This run uses the ASAP7 PDK with modified .lib files. The gates' delay, capacitance and power values were changed, so the results differ from those of the original ASAP7. The other PDK files (.lef, .gds, wire RC) are unchanged.

==> config.mk <==
export PLATFORM = asap7
export DESIGN_NAME = demux1_2_reg
export DESIGN_NICKNAME = d
export VERILOG_FILES = /design/src/rtl/demux1_2_reg.sv
export SDC_FILE = /design/constraint.sdc
export NUM_CORES = 1
export LEC_CHECK = 0
export BUFFER_PORTS_ARGS = -buffer_cell BUFx2_ASAP7_75t_R
export CORE_UTILIZATION = 51
export CORNER = TC
export CTS_CLUSTER_DIAMETER = 50
export DETAILED_ROUTE_END_ITERATION = 7
export MAX_ROUTING_LAYER = M5
export PLACE_DENSITY = 0.78
export SLEW_MARGIN = 5
export SYNTH_ARGS = -nofsm -noshare
export SYNTH_HDL_FRONTEND = slang
export SYNTH_SLANG_ARGS = --single-unit
export TC_NLDM_LIB_FILES = /design/modified/asap7sc7p5t_AO_RVT_TT_nldm_211120.lib /design/modified/asap7sc7p5t_INVBUF_RVT_TT_nldm_220122.lib /design/modified/asap7sc7p5t_OA_RVT_TT_nldm_211120.lib /design/modified/asap7sc7p5t_SIMPLE_RVT_TT_nldm_211120.lib /design/modified/asap7sc7p5t_SEQ_RVT_TT_nldm_220123.lib
==> constraint.sdc <==
# times in ps, capacitances in fF
create_clock -name clk -period 390 [get_ports clk]
set_clock_uncertainty 5 [all_clocks]
set_input_delay 19.5 -clock clk [delete_from_list [all_inputs] [get_ports clk]]
set_output_delay 19.5 -clock clk [all_outputs]
set_load 2 [all_outputs]
==> src/rtl/demux1_2_reg.sv <==
// demux1_2_reg: registered 1:2 valid/ready demultiplexer with per-port delivered-word counters
//
// Routes one upstream stream to one of two downstream ports, chosen per word by s_sel.
// Each port owns a one-entry holding register, so a stalled port never blocks the other.
//
// Ports:
//   clk, rst_n            rising-edge clock, asynchronous active-low reset
//   s_data/s_sel/s_valid  upstream word, destination select (0 -> port 0, 1 -> port 1), presence
//   s_ready               word for the selected port can be taken this cycle
//   m0_data/m0_valid      port-0 registered word and presence, m0_ready from consumer
//   m1_data/m1_valid      port-1 registered word and presence, m1_ready from consumer
//   m0_count/m1_count     words delivered per port, wrapping
module demux1_2_reg #(
    parameter int DW   = 19,
    parameter int CNTW = 16
) (
    input  logic            clk,
    input  logic            rst_n,
    input  logic [DW-1:0]   s_data,
    input  logic            s_sel,
    input  logic            s_valid,
    output logic            s_ready,
    output logic [DW-1:0]   m0_data,
    output logic            m0_valid,
    input  logic            m0_ready,
    output logic [DW-1:0]   m1_data,
    output logic            m1_valid,
    input  logic            m1_ready,
    output logic [CNTW-1:0] m0_count,
    output logic [CNTW-1:0] m1_count
);
    logic [DW-1:0]   m0_data_q, m0_data_d, m1_data_q, m1_data_d;
    logic            m0_valid_q, m0_valid_d, m1_valid_q, m1_valid_d;
    logic [CNTW-1:0] m0_count_q, m0_count_d, m1_count_q, m1_count_d;
    logic            slot0_free, slot1_free, acc0, acc1, drn0, drn1;
    // A slot is free when empty or when its word leaves on this edge, allowing drain and refill together.
    always_comb begin
        slot0_free = !m0_valid_q | m0_ready;
        slot1_free = !m1_valid_q | m1_ready;
        s_ready    = s_sel ? slot1_free : slot0_free;
        acc0       = s_valid & s_ready & !s_sel;
        acc1       = s_valid & s_ready & s_sel;
        drn0       = m0_valid_q & m0_ready;
        drn1       = m1_valid_q & m1_ready;
        m0_valid_d = acc0 | (m0_valid_q & !m0_ready);
        m1_valid_d = acc1 | (m1_valid_q & !m1_ready);
        m0_data_d  = acc0 ? s_data : m0_data_q;
        m1_data_d  = acc1 ? s_data : m1_data_q;
        m0_count_d = m0_count_q + CNTW'(drn0);
        m1_count_d = m1_count_q + CNTW'(drn1);
    end
    always_ff @(posedge clk or negedge rst_n) begin
        if (!rst_n) begin
            m0_data_q  <= '0;
            m1_data_q  <= '0;
            m0_valid_q <= 1'b0;
            m1_valid_q <= 1'b0;
            m0_count_q <= '0;
            m1_count_q <= '0;
        end else begin
            m0_data_q  <= m0_data_d;
            m1_data_q  <= m1_data_d;
            m0_valid_q <= m0_valid_d;
            m1_valid_q <= m1_valid_d;
            m0_count_q <= m0_count_d;
            m1_count_q <= m1_count_d;
        end
    end
    assign m0_data  = m0_data_q;
    assign m1_data  = m1_data_q;
    assign m0_valid = m0_valid_q;
    assign m1_valid = m1_valid_q;
    assign m0_count = m0_count_q;
    assign m1_count = m1_count_q;
endmodule

==> asap7_excerpts/config.mk <==
# From asap7/config.mk (excerpt)
# The design's config.mk overrides what is set with ?=.
export DONT_USE_CELLS          = *x1p*_ASAP7* *xp*_ASAP7*
export DONT_USE_CELLS          += SDF* ICG*
export IO_PLACER_H             ?= M4
export IO_PLACER_V             ?= M5
export PLACE_DENSITY ?= 0.60
export MIN_ROUTING_LAYER       ?= M2
export MIN_CLK_ROUTING_LAYER   ?= M4
export MAX_ROUTING_LAYER       ?= M7
==> asap7_excerpts/tech.lef <==
# From asap7/lef/asap7_tech_1x_201209.lef (excerpt)
LAYER M1
  TYPE ROUTING ;
  DIRECTION VERTICAL ;
  PITCH 0.036 ;
  WIDTH 0.018 ;
END M1
LAYER M2
  TYPE ROUTING ;
  DIRECTION HORIZONTAL ;
  WIDTH 0.018 ;
  PITCH 0.045 0.036 ;
END M2
LAYER M3
  TYPE ROUTING ;
  DIRECTION VERTICAL ;
  PITCH 0.036 ;
  WIDTH 0.018 ;
END M3
LAYER M4
  TYPE ROUTING ;
  DIRECTION HORIZONTAL ;
  PITCH 0.048 ;
  WIDTH 0.024 ;
END M4
LAYER M5
  TYPE ROUTING ;
  DIRECTION VERTICAL ;
  PITCH 0.048 ;
  WIDTH 0.024 ;
END M5
LAYER M6
  TYPE ROUTING ;
  DIRECTION HORIZONTAL ;
  PITCH 0.064 ;
  WIDTH 0.032 ;
END M6
LAYER M7
  TYPE ROUTING ;
  DIRECTION VERTICAL ;
  PITCH 0.064 ;
  WIDTH 0.032 ;
  TYPE ROUTING ;
  DIRECTION VERTICAL ;
END M7
# From asap7/lef/asap7sc7p5t_28_R_1x_220121a.lef (excerpt)
SITE asap7sc7p5t
  CLASS CORE ;
  SIZE 0.054 BY 0.270 ;
END asap7sc7p5t
==> asap7_excerpts/setRC.tcl <==
# From asap7/setRC.tcl (excerpt)
# Resistance in kohm and capacitance in fF, per um of wire. Final timing uses extracted values instead.
set_layer_rc -layer M2 -resistance 4.62311E-02 -capacitance 1.84542E-01
set_layer_rc -layer M3 -resistance 3.63251E-02 -capacitance 1.53955E-01
set_layer_rc -layer M4 -resistance 2.03083E-02 -capacitance 1.89434E-01
set_layer_rc -layer M5 -resistance 1.93005E-02 -capacitance 1.71593E-01
set_layer_rc -layer M6 -resistance 1.18619E-02 -capacitance 1.76146E-01
set_layer_rc -layer M7 -resistance 1.25311E-02 -capacitance 1.47030E-01
set_wire_rc -signal -resistance 3.23151E-02 -capacitance 1.73323E-01
set_wire_rc -clock -resistance 5.13971E-02 -capacitance 1.44549E-01
==> asap7_excerpts/modified/cells.lib <==
/* modified .lib (not the original values) */
/* Excerpt of the modified library that the flow read. It holds, for a selection of cell families,
   the type with the most total area after synthesis of run 1. Some cells of the worst setup path
   after synthesis of run 1 are included. Delay tables are given for some arcs of that path, cut to
   the rows and columns near its slews and loads. Where several tables fit an arc's edges, the
   slowest sets its delay; tables that set no delay on this path are left out. Further tables are
   examples, with their first few index points only. Units and nominal conditions, the same in each
   file, are given once. Other cells, attributes and tables are omitted. */
/* /design/modified/asap7sc7p5t_AO_RVT_TT_nldm_211120.lib (modified) */
library (asap7sc7p5t_AO_RVT_TT_nldm_211120) {
  delay_model : table_lookup;
  capacitive_load_unit (1,ff);
  leakage_power_unit : "1pW";
  time_unit : "1ps";
  voltage_unit : "1V";
  input_threshold_pct_fall : 50;
  input_threshold_pct_rise : 50;
  nom_voltage : 0.7;
  output_threshold_pct_fall : 50;
  output_threshold_pct_rise : 50;
  slew_lower_threshold_pct_fall : 10;
  slew_lower_threshold_pct_rise : 10;
  slew_upper_threshold_pct_fall : 90;
  slew_upper_threshold_pct_rise : 90;
  lu_table_template (delay_template_7x7_x1) {
    variable_1 : input_net_transition;
    variable_2 : total_output_net_capacitance;
  }
  cell (AO21x1_ASAP7_75t_R) {
    area : 0.08748;
    leakage_power () {
      value : 92.2131;
    }
    pin (Y) {
      direction : output;
      function : "(A1 * A2) + (B)";
      max_capacitance : 46.08;
      timing () {
        related_pin : "A1";
        timing_sense : positive_unate;
        timing_type : combinational;
        cell_rise (delay_template_7x7_x1) {
          index_1 ("5, 10");
          index_2 ("0.72, 1.44");
          values ( \
            "16.6602, 19.9302", \
            "17.7672, 21.0356" \
          );
        }
      }
    }
    pin (A1) {
      direction : input;
      capacitance : 0.572706;
      rise_capacitance : 0.572706;
      fall_capacitance : 0.563903;
    }
    pin (A2) {
      direction : input;
      capacitance : 0.587121;
      rise_capacitance : 0.587121;
      fall_capacitance : 0.586698;
    }
    pin (B) {
      direction : input;
      capacitance : 0.587859;
      rise_capacitance : 0.581445;
      fall_capacitance : 0.587859;
    }
  }
}
/* /design/modified/asap7sc7p5t_INVBUF_RVT_TT_nldm_220122.lib (modified) */
library (asap7sc7p5t_INVBUF_RVT_TT_nldm_211120) {
  lu_table_template (delay_template_7x7_x1) {
    variable_1 : input_net_transition;
    variable_2 : total_output_net_capacitance;
  }
  power_lut_template (power_template_7x7_x1) {
    variable_1 : input_transition_time;
    variable_2 : total_output_net_capacitance;
  }
  cell (BUFx2_ASAP7_75t_R) {
    area : 0.0729;
    leakage_power () {
      value : 118.691;
    }
    pin (Y) {
      direction : output;
      function : "A";
      max_capacitance : 92.16;
    }
    pin (A) {
      direction : input;
      capacitance : 0.475508;
      rise_capacitance : 0.475508;
      fall_capacitance : 0.475465;
    }
  }
  cell (BUFx3_ASAP7_75t_R) {
    area : 0.08748;
    pin (Y) {
      direction : output;
      function : "A";
      max_capacitance : 92.16;
      timing () {
        related_pin : "A";
        timing_sense : positive_unate;
        timing_type : combinational;
        cell_fall (delay_template_7x7_x1) {
          index_1 ("10, 20, 40");
          index_2 ("2.88, 5.76, 11.52");
          values ( \
            "16.0418, 18.9724, 24.177", \
            "18.9044, 21.8188, 26.8914", \
            "23.8349, 26.846, 32.0699" \
          );
        }
      }
    }
    pin (A) {
      direction : input;
      capacitance : 0.560335;
      rise_capacitance : 0.560335;
      fall_capacitance : 0.560314;
    }
  }
  cell (INVx1_ASAP7_75t_R) {
    area : 0.04374;
    leakage_power () {
      value : 40.4155;
    }
    pin (Y) {
      direction : output;
      function : "!A";
      max_capacitance : 46.08;
      timing () {
        related_pin : "A";
        timing_sense : negative_unate;
        timing_type : combinational;
        cell_rise (delay_template_7x7_x1) {
          index_1 ("5, 10");
          index_2 ("0.72, 1.44, 2.88");
          values ( \
            "6.76901, 9.64443, 15.264", \
            "8.52537, 11.3836, 16.9666" \
          );
        }
      }
      internal_power () {
        related_pin : "A";
        rise_power (power_template_7x7_x1) {
          index_1 ("5, 10, 20");
          index_2 ("0.72, 1.44");
          values ( \
            "0.11185, 0.114776", \
            "0.106938, 0.109699", \
            "0.105216, 0.106961" \
          );
        }
      }
    }
    pin (A) {
      direction : input;
      capacitance : 0.799707;
      rise_capacitance : 0.799707;
      fall_capacitance : 0.799345;
    }
  }
}
/* /design/modified/asap7sc7p5t_OA_RVT_TT_nldm_211120.lib (modified) */
library (asap7sc7p5t_OA_RVT_TT_nldm_211120) {
  lu_table_template (delay_template_7x7_x1) {
    variable_1 : input_net_transition;
    variable_2 : total_output_net_capacitance;
  }
  cell (OA21x2_ASAP7_75t_R) {
    area : 0.10206;
    leakage_power () {
      value : 154.705;
    }
    pin (Y) {
      direction : output;
      function : "(A1 * B) + (A2 * B)";
      max_capacitance : 92.16;
      timing () {
        related_pin : "A1";
        timing_sense : positive_unate;
        timing_type : combinational;
        cell_rise (delay_template_7x7_x1) {
          index_1 ("5, 10");
          index_2 ("1.44, 2.88");
          values ( \
            "15.1451, 17.7931", \
            "16.2372, 18.8834" \
          );
        }
      }
    }
    pin (A1) {
      direction : input;
      capacitance : 0.587965;
      rise_capacitance : 0.579974;
      fall_capacitance : 0.587965;
    }
    pin (A2) {
      direction : input;
      capacitance : 0.619984;
      rise_capacitance : 0.618959;
      fall_capacitance : 0.619984;
    }
    pin (B) {
      direction : input;
      capacitance : 0.607013;
      rise_capacitance : 0.607013;
      fall_capacitance : 0.599018;
    }
  }
}
/* /design/modified/asap7sc7p5t_SIMPLE_RVT_TT_nldm_211120.lib (modified) */
library (asap7sc7p5t_SIMPLE_RVT_TT_nldm_211120) {
  lu_table_template (delay_template_7x7_x1) {
    variable_1 : input_net_transition;
    variable_2 : total_output_net_capacitance;
  }
  power_lut_template (power_template_7x7_x1) {
    variable_1 : input_transition_time;
    variable_2 : total_output_net_capacitance;
  }
  cell (AND2x2_ASAP7_75t_R) {
    area : 0.08748;
    leakage_power () {
      value : 151.284;
    }
    pin (Y) {
      direction : output;
      function : "(A * B)";
      max_capacitance : 92.16;
      timing () {
        related_pin : "A";
        timing_sense : positive_unate;
        timing_type : combinational;
        cell_rise (delay_template_7x7_x1) {
          index_1 ("5, 10");
          index_2 ("1.44, 2.88");
          values ( \
            "25.9005, 30.6765", \
            "27.515, 32.2766" \
          );
        }
      }
    }
    pin (A) {
      direction : input;
      capacitance : 0.555825;
      rise_capacitance : 0.555825;
      fall_capacitance : 0.540618;
    }
    pin (B) {
      direction : input;
      capacitance : 0.60527;
      rise_capacitance : 0.604929;
      fall_capacitance : 0.60527;
    }
  }
  cell (NAND2x1_ASAP7_75t_R) {
    area : 0.08748;
    leakage_power () {
      value : 43.793;
    }
    pin (Y) {
      direction : output;
      function : "(!A) + (!B)";
      max_capacitance : 46.08;
      timing () {
        related_pin : "A";
        timing_sense : negative_unate;
        timing_type : combinational;
        cell_rise (delay_template_7x7_x1) {
          index_1 ("5, 10, 20");
          index_2 ("0.72, 1.44");
          values ( \
            "10.5846, 13.6081", \
            "12.3343, 15.4571", \
            "16.0657, 19.1296" \
          );
        }
      }
    }
    pin (A) {
      direction : input;
      capacitance : 1.01989;
      rise_capacitance : 1.01989;
      fall_capacitance : 0.98259;
    }
    pin (B) {
      direction : input;
      capacitance : 1.02004;
      rise_capacitance : 1.01851;
      fall_capacitance : 1.02004;
    }
  }
  cell (NOR2x1_ASAP7_75t_R) {
    area : 0.08748;
    leakage_power () {
      value : 82.8834;
    }
    pin (Y) {
      direction : output;
      function : "(!A * !B)";
      max_capacitance : 46.08;
      timing () {
        related_pin : "A";
        timing_sense : negative_unate;
        timing_type : combinational;
        cell_rise (delay_template_7x7_x1) {
          index_1 ("5, 10, 20");
          index_2 ("0.72, 1.44, 2.88");
          values ( \
            "7.40693, 9.64603, 14.0571", \
            "8.60691, 10.8637, 15.2977", \
            "10.5121, 13.0233, 17.4811" \
          );
        }
      }
    }
    pin (A) {
      direction : input;
      capacitance : 1.29175;
      rise_capacitance : 1.24323;
      fall_capacitance : 1.29175;
    }
    pin (B) {
      direction : input;
      capacitance : 1.31216;
      rise_capacitance : 1.31216;
      fall_capacitance : 1.30898;
    }
  }
  cell (OR3x1_ASAP7_75t_R) {
    area : 0.08748;
    leakage_power () {
      value : 49.3933;
    }
    pin (Y) {
      direction : output;
      function : "(A) + (B) + (C)";
      max_capacitance : 46.08;
    }
    pin (A) {
      direction : input;
      capacitance : 0.774877;
      rise_capacitance : 0.774877;
      fall_capacitance : 0.77213;
    }
    pin (B) {
      direction : input;
      capacitance : 0.724511;
      rise_capacitance : 0.709683;
      fall_capacitance : 0.724511;
    }
    pin (C) {
      direction : input;
      capacitance : 0.724886;
      rise_capacitance : 0.708675;
      fall_capacitance : 0.724886;
    }
  }
  cell (OR5x1_ASAP7_75t_R) {
    area : 0.11664;
    pin (Y) {
      direction : output;
      function : "(A) + (B) + (C) + (D) + (E)";
      max_capacitance : 46.08;
      timing () {
        related_pin : "E";
        timing_sense : positive_unate;
        timing_type : combinational;
        cell_fall (delay_template_7x7_x1) {
          index_1 ("10, 20");
          index_2 ("1.44, 2.88");
          values ( \
            "60.2402, 68.8375", \
            "62.4703, 71.0605" \
          );
        }
      }
    }
    pin (A) {
      direction : input;
      capacitance : 0.676826;
      rise_capacitance : 0.676826;
      fall_capacitance : 0.675039;
    }
    pin (B) {
      direction : input;
      capacitance : 0.615264;
      rise_capacitance : 0.600184;
      fall_capacitance : 0.615264;
    }
    pin (C) {
      direction : input;
      capacitance : 0.613088;
      rise_capacitance : 0.597576;
      fall_capacitance : 0.613088;
    }
    pin (D) {
      direction : input;
      capacitance : 0.613913;
      rise_capacitance : 0.598724;
      fall_capacitance : 0.613913;
    }
    pin (E) {
      direction : input;
      capacitance : 0.662787;
      rise_capacitance : 0.646497;
      fall_capacitance : 0.662787;
    }
  }
  cell (TIEHIx1_ASAP7_75t_R) {
    area : 0.04374;
    leakage_power () {
      value : 0.534868;
    }
    pin (H) {
      direction : output;
      function : "1";
    }
  }
  cell (XNOR2x2_ASAP7_75t_R) {
    area : 0.16038;
    leakage_power () {
      value : 130.095;
    }
    pin (Y) {
      direction : output;
      function : "(A * B) + (!A * !B)";
      max_capacitance : 92.16;
      timing () {
        related_pin : "B";
        timing_sense : negative_unate;
        timing_type : combinational;
        when : "!A";
        cell_rise (delay_template_7x7_x1) {
          index_1 ("10, 20, 40");
          index_2 ("1.44, 2.88");
          values ( \
            "24.3847, 27.0746", \
            "26.8322, 29.5425", \
            "30.8886, 33.5964" \
          );
        }
      }
      internal_power () {
        related_pin : "B";
        when : "!A";
        rise_power (power_template_7x7_x1) {
          index_1 ("5, 10");
          index_2 ("1.44, 2.88");
          values ( \
            "0.377062, 0.383097", \
            "0.374014, 0.379799" \
          );
        }
      }
    }
    pin (A) {
      direction : input;
      capacitance : 0.87539;
      rise_capacitance : 0.871554;
      fall_capacitance : 0.87539;
    }
    pin (B) {
      direction : input;
      capacitance : 0.846313;
      rise_capacitance : 0.846313;
      fall_capacitance : 0.752193;
    }
  }
}
/* /design/modified/asap7sc7p5t_SEQ_RVT_TT_nldm_220123.lib (modified) */
library (asap7sc7p5t_SEQ_RVT_TT_nldm_220123) {
  lu_table_template (delay_template_7x7) {
    variable_1 : input_net_transition;
    variable_2 : total_output_net_capacitance;
  }
  power_lut_template (passive_power_template_7x1) {
    variable_1 : input_transition_time;
  }
  cell (DFFASRHQNx1_ASAP7_75t_R) {
    area : 0.37908;
    leakage_power () {
      value : 300.097;
    }
    pin (QN) {
      direction : output;
      function : "IQN";
      max_capacitance : 46.08;
      timing () {
        related_pin : "CLK";
        timing_sense : non_unate;
        timing_type : rising_edge;
        cell_fall (delay_template_7x7) {
          index_1 ("5, 10");
          index_2 ("2.88, 5.76");
          values ( \
            "73.2655, 87.9034", \
            "75.1505, 89.7882" \
          );
        }
      }
    }
    pin (CLK) {
      direction : input;
      capacitance : 0.527705;
      rise_capacitance : 0.527705;
      fall_capacitance : 0.525649;
      internal_power () {
        when : "(!D * !RESETN * !SETN * !QN)";
        rise_power (passive_power_template_7x1) {
          index_1 ("5, 10");
          values ( \
            "0.173559, 0.17167" \
          );
        }
      }
    }
    pin (D) {
      direction : input;
      capacitance : 0.640314;
      rise_capacitance : 0.640314;
      fall_capacitance : 0.636981;
    }
    pin (RESETN) {
      direction : input;
      capacitance : 0.843361;
      rise_capacitance : 0.843361;
      fall_capacitance : 0.840549;
    }
    pin (SETN) {
      direction : input;
      capacitance : 1.23057;
      rise_capacitance : 1.22805;
      fall_capacitance : 1.23057;
    }
    ff (IQN,IQNN) {
      clear : "!SETN";
      clocked_on : "CLK";
      next_state : "!D";
      preset : "!RESETN";
    }
  }
}
(results with the modified .lib)
Use of the excerpt's cells after synthesis of run 1
- instances and area (library cell ; count ; area of all instances (um^2)):
    DFFASRHQNx1 ; 72 ; 27.294
    XNOR2x2 ; 25 ; 4.010
    INVx1 ; 77 ; 3.368
    AO21x1 ; 38 ; 3.324
    AND2x2 ; 22 ; 1.925
    NOR2x1 ; 22 ; 1.925
    OR3x1 ; 14 ; 1.225
    OR5x1 ; 7 ; 0.816
    BUFx2 ; 10 ; 0.729
    OA21x2 ; 5 ; 0.510
    BUFx3 ; 2 ; 0.175
    NAND2x1 ; 1 ; 0.087
    TIEHIx1 ; 1 ; 0.044
    types not in the excerpt (7) ; 22 ; 2.406
    total ; 318 ; 47.837

Worst setup path after synthesis of run 1, arc by arc
OpenSTA, ideal clock, no wires.
- path type: reg2reg
- launch clock arrival: 0.0 ps
- arc by arc (library cell ; arc ; transitions ; input transition (ps) ; output load (fF) ; arc delay (ps) ; output arrival (ps)):
    DFFASRHQNx1 ; CLK->QN ; rise->fall ; 0.0 ; 3.01 ; 72.1 ; 72.1
    OR3x1 ; C->Y ; fall->fall ; 42.5 ; 0.66 ; 41.2 ; 113.2
    OR5x1 ; E->Y ; fall->fall ; 14.6 ; 1.89 ; 64.0 ; 177.2
    BUFx3 ; A->Y ; fall->fall ; 29.3 ; 8.85 ; 26.9 ; 204.1
    OR4x1 ; C->Y ; fall->fall ; 19.1 ; 0.75 ; 46.1 ; 250.2
    XNOR2x2 ; B->Y ; fall->rise ; 17.3 ; 0.64 ; 24.7 ; 274.8
- arrival time: 274.8 ps
- data required time: 364.7 ps
- path slack: 89.8 ps

(results with the modified .lib)
==> results of run 1 <==
-- power by group through the flow --
stage | logic, µW | clock network (µW) | registers [µW]
floorplan | 151 | 0 | 207
global placement | 199 | 0 | 221
detailed placement | 201 | 0 | 223
CTS | 209 | 114 | 219
global route | 221 | 121 | 223
finish | 209 | 113 | 219
-- area by class of cell --
cell class                      count  area, µm²
Fill cell                         479       26.4
Inverter                           77       3.37
Clock buffer                       10      0.802
Sequential cell                    72       27.3
Clock inverter                      6      0.379
Tap cell                           70       2.04
Tie cell                           72       3.15
Multi-Input combinational cell    155       16.1
Timing Repair Buffer              153       11.3
-- worst reg2reg max path, stage delays in order, from the launching register on --
cell	delay, ps
DFFASRHQNx1	85
OR3x1	43
OR5x1	83
BUFx3	32
OR3x1	38
XNOR2x2	25
-- through the flow --
stage / util [%] / hold WS, ps / total power [µW]
final: 70.9 / 3.81 / 540
after floorplan: - / -8.57 / 358
after detailed placement: 65.6 / 32.8 / 424
after CTS: 70.4 / 0.529 / 542
after global routing: 70.9 / 0.236 / 566
after global placement: 65.6 / 32.6 / 421
-- flip-flops by register name, summed over array words and instances, names as in the netlist --
signal	count
m1_count	16
m1_valid	1
m0_data	19
m1_data	19
m0_valid	1
m0_count	16
-- synth_stat cells (all sizes together) --
library cell / count
OR3: 14
OR4: 9
OA21: 5
OA211: 1
BUF: 13
TIEHI: 1
NOR2: 22
DFFASRHQN: 72
OR5: 7
OR2: 4
NAND2: 1
AND2: 22
XNOR2: 27
AO21: 38
OAI21: 3
AND3: 2
INV: 77
-- kinds of logic (layout without fill, tap and decap cells) --
logic type / after synthesis / count (layout) / synth area share [%]
buf+inv: 90 / 246 / 9.23
simple gates: 81 / 81 / 15.5
flops: 72 / 72 / 57.1
other cells: 1 / 72 / 0.0914
xor+xnor: 27 / 27 / 9.11
compound gates: 47 / 47 / 8.99
-- routing by layer --
| metal | share of wire (%) | up-vias |
|---|---|---|
| M5 | 6.4 | 0 |
| M7 | 0 | - |
| M2 | 35 | 1911 |
| M1 | - | 1338 |
| M3 | 49 | 222 |
| M6 | 0 | 0 |
| M4 | 9.6 | 64 |
-- worst paths after layout --
check	end	slack [ps]	depth (start not counted)
max	m0_count[7]$_DFF_PN0_	65	5
min	m0_data[6]$_DFFE_PN0P_	4	4
max reg2reg	m0_count[7]$_DFF_PN0_	65	5
min reg2reg	m1_count[15]$_DFF_PN0_	62	2
max in group asynchronous	m1_count[5]$_DFF_PN0_	282	4
min in group asynchronous	m0_count[13]$_DFF_PN0_	8	3
-- repair_timing --
action                     in CTS  in global routing
setup endpoints to repair       0                  0
hold endpoints to repair       82                  7
hold buffers                   44                  6
==> impl_metrics.json, run 1 <==
{
  "post_synth_num_cell_types": 20,
  "drt-m2-wl_um": 339,
  "placed_area_um2": 59.6,
  "cp.required_ps": 417,
  "final_common_cell": "BUFx2",
  "worst-setup-path-type": "reg2reg",
  "antenna_cells": 0,
  "die_x_um": 11.7,
  "wire_per_inst_um": 1.58,
  "hold_viol_final": 0,
  "gp_congestion": 0.565,
  "pre_cts_ws_ps": 70.1,
  "seq_area_frac_synth_pct": 57.1,
  "layout_common_cells": "BUFx2, INVx1, DFFASRHQNx1, TIEHIx1, AO21x1",
  "worst-path-buf-inv": 1,
  "stdcell_area_um2": 64.4,
  "ios": 98,
  "slew_viol_final": 0,
  "p_int_uw": 286,
  "min-delay-start": "s_data[6]",
  "grt_pass1_vias": 3392,
  "p_leak_uw": 0.0352,
  "ys_seq_elements": 72,
  "num_rows": 35,
  "drt.antenna.violating_nets": 0,
  "rsz0062_at_grt": "no",
  "hp-class": "in2reg",
  "maxCapViolCount": 0,
  "end_kind": "flop",
  "crit_fanout": 7,
  "grt_pass1_wl_mm": 1.58,
  "worstPathArrival_ps": 353,
  "drt-total-wl_um": 971,
  "max_slew.worst_pin.slew_ps": 195,
  "synth_cells": 318,
  "fin_crit_ps": 325,
  "die_h_um": 11.7,
  "syn_area_per_cell_um2": 0.150,
  "cts_tree": "done",
  "yosys_warnings": 1,
  "via_per_inst": 5.75,
  "via_count": 3535,
  "grt_util_m4_pct": 2.63,
  "postCtsSetupBuffers": 0,
  "ys_top_cells_by_area": "DFFASRHQNx1, XNOR2x2, INVx1",
  "htreeDepth": 3,
  "gr-usage-m3_pct": 18.0,
  "p_clk_share_pct": 20.8,
  "setup_slack_ps": 64.5,
  "port_buffers": 97,
  "synth.largest_area_cell": "DFFASRHQNx1",
  "cts_made_buffers": 9,
  "slowest_stage": "DFFASRHQNx1",
  "start_util_pct": 52.7,
  "min_period_over_period_pct": 83.5,
  "use_m2_pct": 18.9,
  "p_per_area_nw_per_um2": 8390,
  "slew_headroom_pct": 39.1,
  "netlist_area_um2": 47.8,
  "crit_path_max_incr_delay_ps": 85,
  "clock.fmax_mhz": 3070,
  "start_kind": "flop",
  "top_usage_layer": "M2",
  "drt_drc_violations_left": 0,
  "die_area_um2": 137,
  "syn_to_final_growth_pct": 34.7,
  "clock-sinks": 72,
  "rr_startpoint": "m0_count[2]$_DFF_PN0_",
  "grt_max_degree": 48,
  "crit_start": "m0_count[2]$_DFF_PN0_",
  "final_nets": 565,
  "drt_iter0_markers": 102,
  "drive_gt1_share_pct": 41.5,
  "sw_frac_of_total_pct": 47.1,
  "synth.top_cell.area_share_pct": 57.1,
  "dp_hpwl_um": 678,
  "switchingPower_uw": 255,
  "final_cell_count_no_fill": 615,
  "status": "finished, final reports clean",
  "coreArea_um2": 90.8,
  "cts_resized": 0,
  "grt.total_usage_pct": 11.7,
  "clk_latency_ps": 50,
  "grt_remaining_overflow": 0,
  "crit_family": "simple AND/OR/NAND/NOR gates",
  "path_clk_slew_ps": 31,
  "combPwrFrac_pct": 38.6,
  "route.m4.wl_um": 93,
  "dp_cells": 549,
  "crit_chain": "OR3x1 -> OR5x1 -> BUFx3 -> OR3x1 -> XNOR2x2",
  "wl_m3_um": 476,
  "peakVddDrop_mv": 2.34,
  "setup_tns_ps": 0,
  "dr.pass1.iters": 2,
  "cpMostUsedCell": "OR3x1",
  "setup_viol": 0,
  "clock-root-buffer": "BUFx2",
  "cts_buffer_depth": 2,
  "p_seq_share_pct": 40.5
}
Note: power is estimated with default switching activity, not from simulation.
==> run 2, diff against run 1 <==
--- a/config.mk
+++ b/config.mk
@@ -6,12 +6,12 @@
 export NUM_CORES = 1
 export LEC_CHECK = 0
 export BUFFER_PORTS_ARGS = -buffer_cell BUFx2_ASAP7_75t_R
-export CORE_UTILIZATION = 51
+export CORE_UTILIZATION = 48
 export CORNER = TC
 export CTS_CLUSTER_DIAMETER = 50
 export DETAILED_ROUTE_END_ITERATION = 7
 export MAX_ROUTING_LAYER = M5
-export PLACE_DENSITY = 0.78
+export PLACE_DENSITY = 0.77
 export SLEW_MARGIN = 5
 export SYNTH_ARGS = -nofsm -noshare
 export SYNTH_HDL_FRONTEND = slang
==> constraint.sdc (replaced) <==
# times in ps, capacitances in fF
create_clock -name clk -period 290 [get_ports clk]
set_clock_uncertainty 5 [all_clocks]
set_input_delay 14.5 -clock clk [delete_from_list [all_inputs] [get_ports clk]]
set_output_delay 14.5 -clock clk [all_outputs]
set_load 2 [all_outputs]
(results with the modified .lib)
==> impl_metrics.json, run 2 (same netlist as run 1, synthesis figures left out) <==
{
  "via_per_inst": 5.58,
  "setup_slack_ps": 5.72,
  "end_kind": "flop",
  "rsz0062_at_grt": "no",
  "status": "finished, final reports clean",
  "worstPathArrival_ps": 312,
  "p_int_uw": 446,
  "fin_crit_ps": 284,
  "drt-m2-wl_um": 356,
  "p_clk_share_pct": 22.4,
  "path_clk_slew_ps": 36,
  "setup_viol": 0,
  "antenna_cells": 0,
  "maxCapViolCount": 0,
  "die_x_um": 12.0,
  "cts_resized": 0,
  "cts_hold_buf": 69,
  "hold_viol_final": 0,
  "combPwrFrac_pct": 44.3,
  "min_period_over_period_pct": 98.0,
  "grt_pass1_vias": 3535,
  "slew_headroom_pct": 63.6,
  "clk_latency_ps": 50,
  "crit_fanout": 11,
  "drt.antenna.violating_nets": 0,
  "drt_drc_violations_left": 0,
  "drt-total-wl_mm": 1.00,
  "slew_viol_final": 0,
  "layout_common_cells": "BUFx2, INVx1, DFFASRHQNx1, TIEHIx1, AO21x1",
  "top_layer_used": "M5",
  "start_kind": "flop",
  "cts_tree": "done",
  "clock-root-buffer": "BUFx2",
  "via_count": 3675,
  "port_buffers": 97,
  "clock-sinks": 72,
  "drive_gt1_share_pct": 45.7,
  "start_util_pct": 49.5,
  "grt.total_usage_pct": 11.1,
  "p_per_area_nw_per_um2": 11800,
  "max_slew.worst_pin.slew_ps": 116,
  "peakVddDrop_mv": 4.66,
  "wl_m3_um": 490,
  "stdcell_area_um2": 68.3,
  "switchingPower_uw": 362,
  "cts_made_buffers": 9,
  "syn_to_final_growth_pct": 42.9,
  "dr.pass1.iters": 3,
  "ios": 98,
  "pre_cts_ws_ps": 12.1,
  "route.m4.wl_um": 93,
  "grt_remaining_overflow": 0,
  "p_leak_uw": 0.0395,
  "die_area_um2": 144,
  "grt_max_degree": 32,
  "clock.fmax_mhz": 3520,
  "drt_iter0_markers": 61,
  "htreeDepth": 3,
  "die_h_um": 12.0,
  "postCtsSetupBuffers": 0,
  "num_rows": 36,
  "final_common_cell": "BUFx2",
  "cts_buffer_depth": 2,
  "final_nets": 607,
  "wire_per_inst_um": 1.52,
  "p_seq_share_pct": 33.3,
  "grt_pass1_wl_mm": 1.62,
  "sw_frac_of_total_pct": 44.8,
  "worst-setup-path-type": "reg2reg",
  "placed_area_um2": 61.7,
  "cp.required_ps": 318,
  "dp_hpwl_um": 707,
  "holdWs_ps": 4.01,
  "hp-class": "in2reg",
  "coreArea_um2": 96.6,
  "gp_congestion": 0.550
}
[run 2: critical path, stage by stage (launching register included)]
cell and delay, ps:
DFFASRHQNx1 73, OR3x1 38, OR5x1 58, BUFx6f 23
OR4x1 46, XNOR2x2 25
[run 2: final cells by class]
cell class,count,area [µm²]
clock buffer,10,1.09
clock inverter,6,0.452
fill,497,28.2
inverter,77,3.37
multi-input combinational,155,16.1
sequential,72,27.3
tap,72,2.10
tie,72,3.15
timing repair buffer,195,14.8
[run 2: path summary, 6_finish.rpt]
kind                                   startpoint                      end  slack (ps)  depth (start not counted)
setup / recovery            m0_count[4]$_DFF_PN0_   m0_count[15]$_DFF_PN0_           6                          5
hold / removal                         s_data[15]  m1_data[15]$_DFFE_PN0P_           4                          4
setup reg to reg            m0_count[4]$_DFF_PN0_   m0_count[15]$_DFF_PN0_           6                          5
hold reg to reg            m1_count[15]$_DFF_PN0_   m1_count[15]$_DFF_PN0_          62                          2
max in group asynchronous                   rst_n    m1_count[8]$_DFF_PN0_         232                          5
min in group asynchronous                   rst_n  m1_data[14]$_DFFE_PN0P_          10                          6
[run 2: layer usage]
metal,track usage [%],up-vias
M1,-,1422
M2,18.5,1946
M3,16.9,245
M4,2.06,62
M5,4.41,0
M6,-,0
M7,-,-
[run 2: through the flow]
| step | TNS (ps) | power (µW) | utilization, % | instances |
|---|---|---|---|---|
| 3_3_place_gp | 0 | 607 | 63.9 | 573 |
| 5_1_grt | 0 | 843 | 70.8 | 659 |
| 4_1_cts | 0 | 813 | 70.7 | 658 |
| 6_report | 0 | 808 | 70.8 | 659 |
| 2_1_floorplan | -3.81 | 482 | - | 389 |
| 3_5_place_dp | 0 | 612 | 63.9 | 573 |
[run 2: power by group through the flow]
stage          clock network [µW]  logic, µW  registers (µW)
5_1_grt                       192        377             274
3_5_place_dp                    0        338             274
6_report                      181        358             269
3_3_place_gp                    0        334             273
4_1_cts                       183        360             269
2_1_floorplan                   0        203             278
